--- config.mk ---
export PLATFORM = asap7
export DESIGN_NAME = panda_mc_datapath
export DESIGN_NICKNAME = d
export VERILOG_FILES = /design/src/rtl/panda_pkg.sv /design/src/rtl/panda_alu.sv /design/src/rtl/panda_mc_lsu.sv /design/src/rtl/panda_register_file.sv /design/src/rtl/panda_mc_datapath.sv
export SDC_FILE = /design/constraint.sdc
export NUM_CORES = 2
export LEC_CHECK = 0
export BUFFER_PORTS_ARGS = -buffer_cell BUFx2_ASAP7_75t_R
export CORE_UTILIZATION = 26
export CORNER = TC
export CTS_CLUSTER_DIAMETER = 5
export DETAILED_ROUTE_END_ITERATION = 6
export GPL_TIMING_DRIVEN = 1
export MAX_ROUTING_LAYER = M5
export PLACE_DENSITY = 0.43
export RECOVER_POWER = 50
export SYNTH_ARGS = -nofsm -noshare
export SYNTH_HDL_FRONTEND = slang
export SYNTH_HIERARCHICAL = 1
export SYNTH_MINIMUM_KEEP_SIZE = 0
export SYNTH_SLANG_ARGS = --single-unit
--- constraint.sdc ---
# times in ps, capacitances in fF
create_clock -name clk_i -period 1090 [get_ports clk_i]
set_input_delay 163.5 -clock clk_i [delete_from_list [all_inputs] [get_ports clk_i]]
set_output_delay 163.5 -clock clk_i [all_outputs]
set_load 0.5 [all_outputs]
--- src/rtl/panda_pkg.sv ---
// Shared types for the panda core.
// Holds the decode select/operator enums consumed by the datapath, the
// multi-cycle datapath state enum, and the packed bundle of latched controls.
// No ports.
package panda_pkg;

  typedef enum logic {OP_A_RS1, OP_A_PC} op_a_sel_e;
  typedef enum logic {OP_B_RS2, OP_B_IMM} op_b_sel_e;

  typedef enum logic [1:0] {
    RD_SEL_ALU, RD_SEL_LOAD, RD_SEL_PC_INC, RD_SEL_IMM
  } rd_data_sel_e;

  typedef enum logic [3:0] {
    ALU_ADD, ALU_SUB, ALU_AND, ALU_OR, ALU_XOR, ALU_SLL, ALU_SRL, ALU_SRA,
    ALU_SLT, ALU_SLTU, ALU_EQ, ALU_NE
  } alu_operator_e;

  typedef enum logic [1:0] {LSU_BYTE, LSU_HALF, LSU_WORD} lsu_width_e;

  typedef enum logic [1:0] {
    MC_IDLE, MC_EXEC, MC_MEM_REQ, MC_MEM_WAIT
  } mc_state_e;

  typedef struct packed {
    op_a_sel_e     op_a_sel;
    op_b_sel_e     op_b_sel;
    rd_data_sel_e  rd_data_sel;
    alu_operator_e alu_operator;
    logic          lsu_store;
    lsu_width_e    lsu_width;
    logic          load_unsigned;
    logic          rd_we;
  } mc_ctrl_t;

  function automatic logic is_mem_op(mc_ctrl_t c);
    return c.lsu_store || (c.rd_data_sel == RD_SEL_LOAD);
  endfunction

endpackage

--- src/rtl/panda_alu.sv ---
// Combinational integer ALU. Compare operators return 0/1 in bit 0 so the
// result can double as a branch condition.
// Ports: operator_i (function), operand_a_i/operand_b_i (32-bit operands),
//        result_o (32-bit result).
module panda_alu
  import panda_pkg::*;
(
  input  alu_operator_e operator_i,
  input  logic [31:0]   operand_a_i,
  input  logic [31:0]   operand_b_i,
  output logic [31:0]   result_o
);

  logic [4:0] shamt;
  assign shamt = operand_b_i[4:0];

  always_comb begin
    result_o = '0;
    case (operator_i)
      ALU_ADD:  result_o = operand_a_i + operand_b_i;
      ALU_SUB:  result_o = operand_a_i - operand_b_i;
      ALU_AND:  result_o = operand_a_i & operand_b_i;
      ALU_OR:   result_o = operand_a_i | operand_b_i;
      ALU_XOR:  result_o = operand_a_i ^ operand_b_i;
      ALU_SLL:  result_o = operand_a_i << shamt;
      ALU_SRL:  result_o = operand_a_i >> shamt;
      ALU_SRA:  result_o = $unsigned($signed(operand_a_i) >>> shamt);
      ALU_SLT:  result_o = {31'b0, $signed(operand_a_i) < $signed(operand_b_i)};
      ALU_SLTU: result_o = {31'b0, operand_a_i < operand_b_i};
      ALU_EQ:   result_o = {31'b0, operand_a_i == operand_b_i};
      ALU_NE:   result_o = {31'b0, operand_a_i != operand_b_i};
      default:  result_o = '0;
    endcase
  end

endmodule

--- src/rtl/panda_mc_lsu.sv ---
// Load/store lane logic: byte enables, store-data lane replication, and
// load lane selection with sign/zero extension.
// Optional feature macro: PANDA_MISALIGNED_CHECK_EN -- when defined,
// misaligned_o flags half accesses with offset[0]=1 and word accesses with a
// non-zero offset; otherwise it is tied 0 (half uses offset[1] only, word
// ignores the offset).
// Ports: width_i, offset_i (addr[1:0]), load_unsigned_i, store_data_i,
//        rdata_i, be_o, wdata_o, load_data_o, misaligned_o.
module panda_mc_lsu
  import panda_pkg::*;
(
  input  lsu_width_e  width_i,
  input  logic [1:0]  offset_i,
  input  logic        load_unsigned_i,
  input  logic [31:0] store_data_i,
  input  logic [31:0] rdata_i,
  output logic [3:0]  be_o,
  output logic [31:0] wdata_o,
  output logic [31:0] load_data_o,
  output logic        misaligned_o
);

  logic [7:0]  byte_lane;
  logic [15:0] half_lane;

  assign byte_lane = rdata_i[8*offset_i +: 8];
  assign half_lane = rdata_i[16*offset_i[1] +: 16];

  always_comb begin
    be_o        = 4'b1111;
    wdata_o     = store_data_i;
    load_data_o = rdata_i;
    case (width_i)
      LSU_BYTE: begin
        be_o        = 4'b0001 << offset_i;
        wdata_o     = {4{store_data_i[7:0]}};
        load_data_o = load_unsigned_i ? {24'b0, byte_lane}
                                      : {{24{byte_lane[7]}}, byte_lane};
      end
      LSU_HALF: begin
        be_o        = 4'b0011 << {offset_i[1], 1'b0};
        wdata_o     = {2{store_data_i[15:0]}};
        load_data_o = load_unsigned_i ? {16'b0, half_lane}
                                      : {{16{half_lane[15]}}, half_lane};
      end
      default: ;
    endcase
  end

`ifdef PANDA_MISALIGNED_CHECK_EN
  assign misaligned_o = ((width_i == LSU_HALF) && offset_i[0]) ||
                        ((width_i != LSU_BYTE) && (width_i != LSU_HALF) && (offset_i != 2'b00));
`else
  assign misaligned_o = 1'b0;
`endif

endmodule

--- src/rtl/panda_register_file.sv ---
// Two-read, one-write register file. x0 and out-of-range addresses read as
// zero and ignore writes. Reset clears every entry.
// Ports: clk_i, rst_ni (async active-low), raddr_a_i/rdata_a_o,
//        raddr_b_i/rdata_b_o (combinational reads), waddr_i/wdata_i/we_i.
module panda_register_file #(
  parameter int Depth = 32,
  parameter int Width = 32
) (
  input  logic                     clk_i,
  input  logic                     rst_ni,
  input  logic [$clog2(Depth)-1:0] raddr_a_i,
  output logic [Width-1:0]         rdata_a_o,
  input  logic [$clog2(Depth)-1:0] raddr_b_i,
  output logic [Width-1:0]         rdata_b_o,
  input  logic [$clog2(Depth)-1:0] waddr_i,
  input  logic [Width-1:0]         wdata_i,
  input  logic                     we_i
);

  logic [Width-1:0] mem [Depth];

  always_ff @(posedge clk_i or negedge rst_ni) begin
    if (!rst_ni) begin
      mem <= '{default: '0};
    end else if (we_i && (waddr_i != '0) && (int'(waddr_i) < Depth)) begin
      mem[waddr_i] <= wdata_i;
    end
  end

  assign rdata_a_o = ((raddr_a_i == '0) || (int'(raddr_a_i) >= Depth)) ? '0 : mem[raddr_a_i];
  assign rdata_b_o = ((raddr_b_i == '0) || (int'(raddr_b_i) >= Depth)) ? '0 : mem[raddr_b_i];

endmodule

--- src/rtl/panda_mc_datapath.sv ---
// Multi-cycle execution datapath: latches one instruction's controls, runs
// it through the register file and ALU, and performs at most one memory
// access before retiring with a one-cycle done_o pulse.
// Optional feature macro: PANDA_MISALIGNED_CHECK_EN (misaligned accesses
// retire in EXEC with misaligned_o=1, no request and no register write).
// Ports: clk_i, rst_ni (async active-low); valid_i/ready_o control handshake;
//        rs1/rs2/rd addresses, rd_we_i, operand/writeback selects,
//        alu_operator_i, lsu_store_i, lsu_width_i, lsu_load_unsigned_i,
//        pc_i, imm_i; data_* memory request/response port; done_o,
//        jump_target_o, branch_cond_o, misaligned_o retire outputs.
//
// state       | meaning
// MC_IDLE     | ready_o=1, waiting for valid_i
// MC_EXEC     | regfile read + ALU; retire or register memory request
// MC_MEM_REQ  | data_req_o held until data_gnt_i
// MC_MEM_WAIT | waiting for data_rvalid_i, then retire
module panda_mc_datapath
  import panda_pkg::*;
#(
  parameter int NumRegs = 32,
  parameter int Width   = 32,
  localparam int RegAw  = $clog2(NumRegs)
) (
  input  logic              clk_i,
  input  logic              rst_ni,
  input  logic              valid_i,
  output logic              ready_o,
  input  logic [RegAw-1:0]  rs1_addr_i,
  input  logic [RegAw-1:0]  rs2_addr_i,
  input  logic [RegAw-1:0]  rd_addr_i,
  input  logic              rd_we_i,
  input  op_a_sel_e         op_a_sel_i,
  input  op_b_sel_e         op_b_sel_i,
  input  rd_data_sel_e      rd_data_sel_i,
  input  alu_operator_e     alu_operator_i,
  input  logic              lsu_store_i,
  input  lsu_width_e        lsu_width_i,
  input  logic              lsu_load_unsigned_i,
  input  logic [31:0]       pc_i,
  input  logic [31:0]       imm_i,
  output logic              data_req_o,
  input  logic              data_gnt_i,
  input  logic              data_rvalid_i,
  output logic [31:0]       data_addr_o,
  output logic              data_we_o,
  output logic [3:0]        data_be_o,
  output logic [31:0]       data_wdata_o,
  input  logic [31:0]       data_rdata_i,
  output logic              done_o,
  output logic [31:0]       jump_target_o,
  output logic              branch_cond_o,
  output logic              misaligned_o
);

  if (Width != 32) begin : gen_width_chk
    $error("panda_mc_datapath: Width must be 32");
  end
  if ((NumRegs != 16) && (NumRegs != 32)) begin : gen_regs_chk
    $error("panda_mc_datapath: NumRegs must be 16 or 32");
  end

  mc_state_e        state_q, state_d;
  mc_ctrl_t         ctrl_q;
  logic [RegAw-1:0] rs1_q, rs2_q, rd_q;
  logic [31:0]      pc_q, imm_q, addr_q, wdata_q;
  logic [3:0]       be_q;
  logic             we_q;

  logic [Width-1:0] rs1_data, rs2_data, rd_wdata;
  logic [31:0]      op_a, op_b, alu_result, load_data, lsu_wdata;
  logic [3:0]       lsu_be;
  logic [1:0]       lsu_offset;
  logic             lsu_mis, mem_op, rf_we;

  assign mem_op = is_mem_op(ctrl_q);

  always_ff @(posedge clk_i or negedge rst_ni) begin
    if (!rst_ni) state_q <= MC_IDLE;
    else         state_q <= state_d;
  end

  always_comb begin
    state_d = state_q;
    case (state_q)
      MC_IDLE:     if (valid_i) state_d = MC_EXEC;
      MC_EXEC:     state_d = (mem_op && !lsu_mis) ? MC_MEM_REQ : MC_IDLE;
      MC_MEM_REQ:  if (data_gnt_i) state_d = MC_MEM_WAIT;
      MC_MEM_WAIT: if (data_rvalid_i) state_d = MC_IDLE;
      default:     state_d = MC_IDLE;
    endcase
  end

  always_comb begin
    ready_o      = 1'b0;
    data_req_o   = 1'b0;
    done_o       = 1'b0;
    misaligned_o = 1'b0;
    rf_we        = 1'b0;
    case (state_q)
      MC_IDLE:    ready_o = 1'b1;
      MC_EXEC: begin
        // A misaligned memory op retires here without touching memory.
        done_o       = !mem_op || lsu_mis;
        misaligned_o = mem_op && lsu_mis;
        rf_we        = ctrl_q.rd_we && !mem_op;
      end
      MC_MEM_REQ: data_req_o = 1'b1;
      MC_MEM_WAIT: begin
        done_o = data_rvalid_i;
        rf_we  = ctrl_q.rd_we && data_rvalid_i && !ctrl_q.lsu_store;
      end
      default: ;
    endcase
  end

  always_ff @(posedge clk_i or negedge rst_ni) begin
    if (!rst_ni) begin
      ctrl_q <= '0;
      rs1_q  <= '0;
      rs2_q  <= '0;
      rd_q   <= '0;
      pc_q   <= '0;
      imm_q  <= '0;
    end else if (valid_i && ready_o) begin
      ctrl_q <= '{op_a_sel: op_a_sel_i, op_b_sel: op_b_sel_i,
                  rd_data_sel: rd_data_sel_i, alu_operator: alu_operator_i,
                  lsu_store: lsu_store_i, lsu_width: lsu_width_i,
                  load_unsigned: lsu_load_unsigned_i, rd_we: rd_we_i};
      rs1_q  <= rs1_addr_i;
      rs2_q  <= rs2_addr_i;
      rd_q   <= rd_addr_i;
      pc_q   <= pc_i;
      imm_q  <= imm_i;
    end
  end

  // Request fields are frozen in EXEC so they stay stable while waiting for grant.
  always_ff @(posedge clk_i or negedge rst_ni) begin
    if (!rst_ni) begin
      addr_q  <= '0;
      wdata_q <= '0;
      be_q    <= '0;
      we_q    <= 1'b0;
    end else if ((state_q == MC_EXEC) && mem_op) begin
      addr_q  <= alu_result;
      wdata_q <= lsu_wdata;
      be_q    <= lsu_be;
      we_q    <= ctrl_q.lsu_store;
    end
  end

  assign data_addr_o  = {addr_q[31:2], 2'b00};
  assign data_we_o    = we_q;
  assign data_be_o    = be_q;
  assign data_wdata_o = wdata_q;

  assign op_a = (ctrl_q.op_a_sel == OP_A_PC)  ? pc_q  : rs1_data;
  assign op_b = (ctrl_q.op_b_sel == OP_B_IMM) ? imm_q : rs2_data;

  // EXEC needs the fresh ALU offset for enables; the load response uses the frozen one.
  assign lsu_offset = (state_q == MC_EXEC) ? alu_result[1:0] : addr_q[1:0];

  always_comb begin
    case (ctrl_q.rd_data_sel)
      RD_SEL_LOAD:   rd_wdata = load_data;
      RD_SEL_PC_INC: rd_wdata = pc_q + 32'd4;
      RD_SEL_IMM:    rd_wdata = imm_q;
      default:       rd_wdata = alu_result;
    endcase
  end

  assign jump_target_o = {alu_result[31:1], 1'b0};
  assign branch_cond_o = alu_result[0];

  panda_register_file #(.Depth(NumRegs), .Width(Width)) u_regfile (
    .clk_i     (clk_i),
    .rst_ni    (rst_ni),
    .raddr_a_i (rs1_q),
    .rdata_a_o (rs1_data),
    .raddr_b_i (rs2_q),
    .rdata_b_o (rs2_data),
    .waddr_i   (rd_q),
    .wdata_i   (rd_wdata),
    .we_i      (rf_we)
  );

  panda_alu u_alu (
    .operator_i  (ctrl_q.alu_operator),
    .operand_a_i (op_a),
    .operand_b_i (op_b),
    .result_o    (alu_result)
  );

  panda_mc_lsu u_lsu (
    .width_i         (ctrl_q.lsu_width),
    .offset_i        (lsu_offset),
    .load_unsigned_i (ctrl_q.load_unsigned),
    .store_data_i    (rs2_data),
    .rdata_i         (data_rdata_i),
    .be_o            (lsu_be),
    .wdata_o         (lsu_wdata),
    .load_data_o     (load_data),
    .misaligned_o    (lsu_mis)
  );

endmodule

* Word level (Yosys, flattened, before mapping)
Index checks and enable logic that the tools add are counted.
** Operators by class
- Add/sub/neg operators :: 3
- Order comparisons :: 6
- Eq/ne operators :: 23
- Shift-type cells :: 7
- Multiplexer cells :: 30
- Bitwise gates (word level) :: 6
- Reductions and logical operators :: 17
** Operator list (count)
- 1024-bit bitwise mux :: 1
- 32-bit case mux with 12 select lines :: 1
- 32-bit 2-to-1 mux :: 11
- 32-bit binary-select mux with 5-bit select :: 2
- 32-bit demux with 5-bit select :: 1
- 32-bit case mux with 2 select lines :: 2
- 32-bit case mux with 3 select lines :: 1
- 32-bit less-than comparator :: 2
- 32-bit by 3-bit adder with 32-bit output, second input constant :: 1
- 32-bit adder :: 1
- 32-bit bitwise AND :: 1
- 32-bit equality test :: 1
- 32-bit inequality test :: 1
- 32-bit OR :: 1
- 32-bit by 6-bit indexed part select with 16-bit output :: 1
- 32-bit by 6-bit indexed part select with 8-bit output :: 1
- 32-bit by 5-bit << shifter with 32-bit output :: 1
- 32-bit by 5-bit >> shifter with 32-bit output :: 1
- 32-bit by 5-bit >>> shifter with 32-bit output :: 1
- 32-bit subtractor :: 1
- 32-bit XOR :: 1
- 6-bit >= comparator, second input constant :: 3
- 5-bit inverter with 6-bit output :: 3
- 4-bit by 3-bit equality test with 1-bit output, second input constant :: 4
- other kinds (22) :: 48
** Storage, ports and cells
- Flip-flop bits (word level) :: 1187
- Output and inout port bits :: 106
- Word-level logic and storage cells :: 142

* Longest topological paths before layout
- Word-level depth :: 14
- Mapped depth :: 37

* Hierarchy
The synthesis kept the hierarchy.
** By module, submodules not included
- panda_register_file :: instances 1, cells an instance 6921, area an instance 903.698 um^2, sequential area each 376.047 um^2
- panda_alu :: instances 1, cells an instance 1471, area an instance 150.145 um^2, sequential area each 0.000 um^2
- panda_mc_datapath :: instances 1, cells an instance 1060, area an instance 137.314 um^2, sequential area each 61.790 um^2
- panda_mc_lsu :: instances 1, cells an instance 180, area an instance 17.277 um^2, sequential area each 0.000 um^2

* Least setup slack after synthesis
Ideal clock, no wire load.
- Path type :: register -> register
- Start :: reg rs2_q[0]
- End :: reg u_regfile/mem[118] (netlist name)
- Library setup time :: 8.5 ps
- Arrival :: 1030.7 ps
- Data required time :: 1081.5 ps
- Setup slack :: 50.8 ps
- Stages on the path, launching flop included :: 37
- Clock period less this slack :: 1039.2 ps
- Cells stage by stage :: DFFASRHQNx1 -> INVx1 -> BUFx6f -> BUFx12f -> BUFx12f -> BUFx3 -> NAND2x1 -> OA211x2 -> OR3x1 -> AO33x2 -> AO21x1 -> AO21x1 -> BUFx3 -> BUFx3 -> BUFx3 -> BUFx2 -> AND2x2 -> FAx1 -> MAJx2 -> MAJx2 -> AOI221x1 -> OA211x2 -> OA21x2 -> OA21x2 -> OR5x1 -> AO21x1 -> AO21x1 -> AND2x2 -> AO211x2 -> AND3x4 -> BUFx3 -> OA21x2 -> AO21x1 -> AO22x1 -> AO21x1 -> BUFx2 -> AO21x1
** On the way
- Cells in the longest elaborated chain, start to end :: 14
** RTL lines
- from (decl) :: line panda_mc_datapath.sv:64 : logic [RegAw-1:0] rs1_q, rs2_q, rd_q;
- from (signal assigned) :: line panda_mc_datapath.sv:130 : rs2_q <= rs2_addr_i;
- 5-bit inverter with 6-bit output (implied by the code) :: line panda_register_file.sv:31 : assign rdata_b_o = ((raddr_b_i == '0) || (int'(raddr_b_i) >= Depth)) ? '0 : mem[raddr_b_i];
- 32-bit binary-select mux with 5-bit select :: line panda_register_file.sv:31
- 32-bit 2-to-1 mux (implied by the code) (2 in series) :: line panda_register_file.sv:31
- 32-bit 2-to-1 mux (*) :: line panda_register_file.sv:31
- via rs2_data[0] :: line panda_mc_datapath.sv:69 : logic [Width-1:0] rs1_data, rs2_data, rd_wdata;
- 32-bit 2-to-1 mux (*) :: line panda_mc_datapath.sv:158 : assign op_b = (ctrl_q.op_b_sel == OP_B_IMM) ? imm_q : rs2_data;
- via op_b[0] :: line panda_mc_datapath.sv:70 : logic [31:0] op_a, op_b, alu_result, load_data, lsu_wdata;
- 32-bit subtractor (tied with other cells) :: line panda_alu.sv:21 : ALU_SUB: result_o = operand_a_i - operand_b_i;
- [1 not listed]
- via branch_cond_o :: line panda_mc_datapath.sv:51 : output logic branch_cond_o,
- [1 not listed]
- via lsu_offset[0] :: line panda_mc_datapath.sv:72 : logic [1:0] lsu_offset;
- 32-bit by 6-bit indexed part select with 8-bit output (*) :: line panda_mc_lsu.sv:26 : assign byte_lane = rdata_i[8*offset_i +: 8];
- 32-bit 2-to-1 mux (*) :: line panda_mc_lsu.sv:37 : load_data_o = load_unsigned_i ? {24'b0, byte_lane}
- 32-bit case mux with 2 select lines (*) :: line panda_mc_lsu.sv:33 : case (width_i)
- via load_data[22] :: line panda_mc_datapath.sv:70
- 32-bit case mux with 3 select lines (*) :: line panda_mc_datapath.sv:164 : case (ctrl_q.rd_data_sel)
- via rd_wdata[22] :: line panda_mc_datapath.sv:69
- 1024-bit bitwise mux (*) :: line panda_register_file.sv:26 : mem[waddr_i] <= wdata_i;
- to (signal, indexed assignment) :: line panda_register_file.sv:26
- to (decl) :: line panda_register_file.sv:20 : logic [Width-1:0] mem [Depth];
Mark *: on every way through the listed nets, which the timed path passes. The rest lies on a longest branch. The select of a mux whose other input is x is not followed.
A chain may end at the register's enable or synchronous reset.

* Worst setup path in the final report
- Start :: reg rs1_q[0]
- End :: reg u_regfile/mem[977] (netlist name)
** On the way
- Cells in the longest elaborated chain, start to end :: 14
** RTL lines
- from (decl) :: line panda_mc_datapath.sv:64
- from (signal assigned) :: line panda_mc_datapath.sv:129 : rs1_q <= rs1_addr_i;
- 5-bit inverter with 6-bit output (implied by the code) :: line panda_register_file.sv:30 : assign rdata_a_o = ((raddr_a_i == '0) || (int'(raddr_a_i) >= Depth)) ? '0 : mem[raddr_a_i];
- 32-bit binary-select mux with 5-bit select :: line panda_register_file.sv:30
- 32-bit 2-to-1 mux (implied by the code) (2 in series) :: line panda_register_file.sv:30
- 32-bit 2-to-1 mux (*) :: line panda_register_file.sv:30
- via rs1_data[4] :: line panda_mc_datapath.sv:69
- 32-bit 2-to-1 mux (*) :: line panda_mc_datapath.sv:157 : assign op_a = (ctrl_q.op_a_sel == OP_A_PC) ? pc_q : rs1_data;
- via op_a[4] :: line panda_mc_datapath.sv:70
- 32-bit less-than comparator (tied with other cells) :: line panda_alu.sv:29 : ALU_SLTU: result_o = {31'b0, operand_a_i < operand_b_i};
- [2 not listed]
- via lsu_offset[0] :: line panda_mc_datapath.sv:72
- 32-bit by 6-bit indexed part select with 8-bit output (*) :: line panda_mc_lsu.sv:26
- 32-bit 2-to-1 mux (*) :: line panda_mc_lsu.sv:37
- 32-bit case mux with 2 select lines (*) :: line panda_mc_lsu.sv:33
- via load_data[17] :: line panda_mc_datapath.sv:70
- 32-bit case mux with 3 select lines (*) :: line panda_mc_datapath.sv:164
- via rd_wdata[17] :: line panda_mc_datapath.sv:69
- 1024-bit bitwise mux (*) :: line panda_register_file.sv:26
Marks and branches as above.

==> flow_summary.json <==
{
  "cpMostUsedCell": "AO21x1",
  "syn_to_final_growth_pct": 21.6,
  "synth_cells": 9632,
  "ant_nets": 0,
  "hold_viol": 0,
  "finalCriticalPeriod_ps": 1119,
  "gp_congestion": 0.699,
  "cp-end-kind": "register",
  "synth_top_area_share_pct": 36.2,
  "final_nets": 11300,
  "core_area_um2": 4640,
  "crit_path_top_delay_cell": "DFFASRHQNx1",
  "cts_tree": "done",
  "clock_sinks": 1155,
  "io_pins": 235,
  "ys_warn_count": 35,
  "htree_levels": 4,
  "slowest_delay_ps": 68,
  "status": "finished, violations left",
  "grt-ovfl-total": 0,
  "hold_path.class": "input port to register",
  "drt_iter0_markers": 2943,
  "grt_max_degree": 138,
  "start_util_pct": 26.1,
  "worst-setup-path-type": "register to register",
  "crit_arrival_ps": 1230,
  "syn_area_um2": 1210,
  "finalWirelength_mm": 49.4,
  "cts.reportedPaths.clkPinSlew_ps": 11,
  "wl_per_cell_um": 4.06,
  "synth_ff_type": "DFFASRHQNx1",
  "min_period_over_period_pct": 103,
  "max_freq_ghz": 0.894,
  "worstHoldPathCells": 2,
  "synthArstFlopShare_pct": 100,
  "route.vias.total": 105000,
  "layout-drive-gt1-share_pct": 31.3,
  "fin_tns_setup_ps": -6603,
  "cts_max_path_buffers": 4,
  "drv_slew": 586,
  "rows": 252,
  "vias_per_cell": 8.63,
  "fin_hold_ws_ps": 49.7,
  "violations": "max-slew violations, negative setup slack",
  "port_buffers": 230,
  "timing.rr.start": "rs1_q[0]$_DFFE_PN0P_",
  "ys_seq_area_share_pct": 36.2,
  "worst-endpoint-required_ps": 1202,
  "synthDistinctLibCells": 56,
  "hp-start": "alu_operator_i[1]",
  "ys_ff_latch": 1155,
  "max_slew.worst_pin.slew_ps": 481,
  "grt_pass1_vias": 85500,
  "cts_buffers": 245,
  "yosysTopAreaCell": "DFFASRHQNx1",
  "maxCapViolations": 0,
  "synthTopCellsByCount": "AO21x1, NOR2x1, DFFASRHQNx1",
  "grt_pass1_wl_mm": 65.8,
  "antenna-diode-count": 0,
  "skew_ps": 19.0,
  "r2r_slack_ps": -29,
  "grt_usage_pct": 14.9,
  "ys_top_cells_by_area": "DFFASRHQNx1, AO21x1, NOR2x1",
  "syn_avg_cell_area_um2": 0.125,
  "reg2reg_depth": 36,
  "die_height_um": 70.2,
  "setup_viol": 702,
  "first_pass_iters": 5,
  "worstHoldEndpoint": "ctrl_q[6]$_DFFE_PN0P_",
  "clockRootBuffer": "BUFx16f",
  "timing.rr.end": "u_regfile/mem[977]$_DFFE_PN0P_",
  "dp_cells": 11600,
  "fp.dieW_um": 70.2,
  "rsz0062_at_grt": "true",
  "clk_latency_ps": 135,
  "maxSlewHeadroom_pct": -50.2,
  "die_area_um2": 4920,
  "stdcell_count": 12200,
  "cp-start-kind": "register",
  "n_fill_cell": 21300,
  "path_max_fanout": 20,
  "hpwlAfterDp_mm": 34.8,
  "yosys.cell_count.top_type": "AO21x1",
  "layout_setup_ws_ps": -28.8,
  "drcViolationCount": 0,
  "place_ws_ps": -29.3
}
-- state kept, by name, summed over array words and instances, names as in the netlist --
| name | cells |
|---|---|
| data_we_o | 1 |
| data_be_o | 4 |
| rs2_q | 5 |
| imm_q | 32 |
| state_q | 2 |
| data_wdata_o | 32 |
| addr_q | 32 |
| ctrl_q | 13 |
| pc_q | 32 |
| rd_q | 5 |
| rs1_q | 5 |
| u_regfile/mem | 992 |
-- through the flow --
stage,utilization (%),cell area (um2)
after global routing,31.7,1470
after global placement,28.3,1310
after floorplan,-,1260
final,31.7,1470
after detailed placement,28.3,1310
after CTS,31.5,1460
-- cell usage in the layout, fill, tap and decap left out, types with 235 or more instances in the layout --
master          n
OR3x1         341
BUFx2         260
OA211x2       925
INVx1         677
NOR2x1       1321
AO21x1       1608
OA21x2        290
AND2x2        335
BUFx24        235
DFFASRHQNx1  1155
BUFx3         560
NAND2x1       962
TIEHIx1      1155
-- cells by family (layout without fill, tap and decap cells) --
family | Yosys count | in the layout | share of synthesized area [%]
AOI/OAI and AO/OA | 3326 | 3326 | 28.8
xor gates and xnor gates | 88 | 88 | 1.18
adders and majority gates | 55 | 55 | 0.615
buffers and inverters | 1670 | 2301 | 8.74
DFF | 1155 | 1155 | 36.2
other | 4 | 1159 | 0.0145
and+or+nand+nor | 3334 | 3334 | 24.4
-- critical path, delay by kind of cell, from the launching register on --
family	cells	cell delay, ps
AOI/OAI and AO/OA	19	567
buffers and inverters	9	227
and+or+nand+nor	6	143
DFF	1	68
adders and majority gates	2	55
-- worst max-delay path by stage --
stage / startpoint / to / slack, ps / cells after the start
final: rs1_q[0]$_DFFE_PN0P_ / u_regfile/mem[977]$_DFFE_PN0P_ / -29 / 36
after global placement: rs2_q[1]$_DFFE_PN0P_ / u_regfile/mem[159]$_DFFE_PN0P_ / -33 / 29
after CTS: rs2_q[0]$_DFFE_PN0P_ / jump_target_o[31] / -32 / 25
after global routing: rs1_q[0]$_DFFE_PN0P_ / jump_target_o[31] / -42 / 24
after floorplan: rs2_q[0]$_DFFE_PN0P_ / u_regfile/mem[118]$_DFFE_PN0P_ / 51 / 36
after detailed placement: rs2_q[0]$_DFFE_PN0P_ / u_regfile/mem[159]$_DFFE_PN0P_ / -29 / 35
-- routing by layer --
metal  up-vias  share of wire (%)  routed length (um)  global-route usage, %
M4         666                 11                5570                   4.05
M7           -                  0                   0                      -
M1       35100                  -                   -                      -
M2       61700                 39               19100                   26.9
M3        7523                 47               23400                   22.9
M6           0                  0                   0                      -
M5           0                2.7                1320                   2.01
-- final cells by class --
| class | instances | area, um2 | area share, % |
|---|---|---|---|
| tie cells | 1159 | 50.7 | 3.45 |
| repair buffers | 1134 | 122 | 8.31 |
| multi-input cells | 6803 | 667 | 45.4 |
| well taps | 758 | 22.1 | 1.50 |
| clock buffers | 305 | 116 | 7.91 |
| repair inverters | 1 | 0.0583 | 0.00397 |
| inverters | 705 | 31.7 | 2.15 |
| clock inverters | 156 | 21.7 | 1.48 |
| flip-flops and latches | 1155 | 438 | 29.8 |
-- timing repair --
| action | in CTS | in global routing |
|---|---|---|
| resized for setup | 184 | 108 |
| setup buffers | 42 | 27 |
| hold buffers | 1 | 0 |
| endpoints found under the hold margin | 3 | 0 |
| endpoints found under the setup margin | 989 | 989 |
| gates cloned | 10 | 8 |
| pin swaps | 29 | 32 |
Power is not shown: default switching activity piles up to over one toggle a cycle in this logic, so the estimate is an artifact.
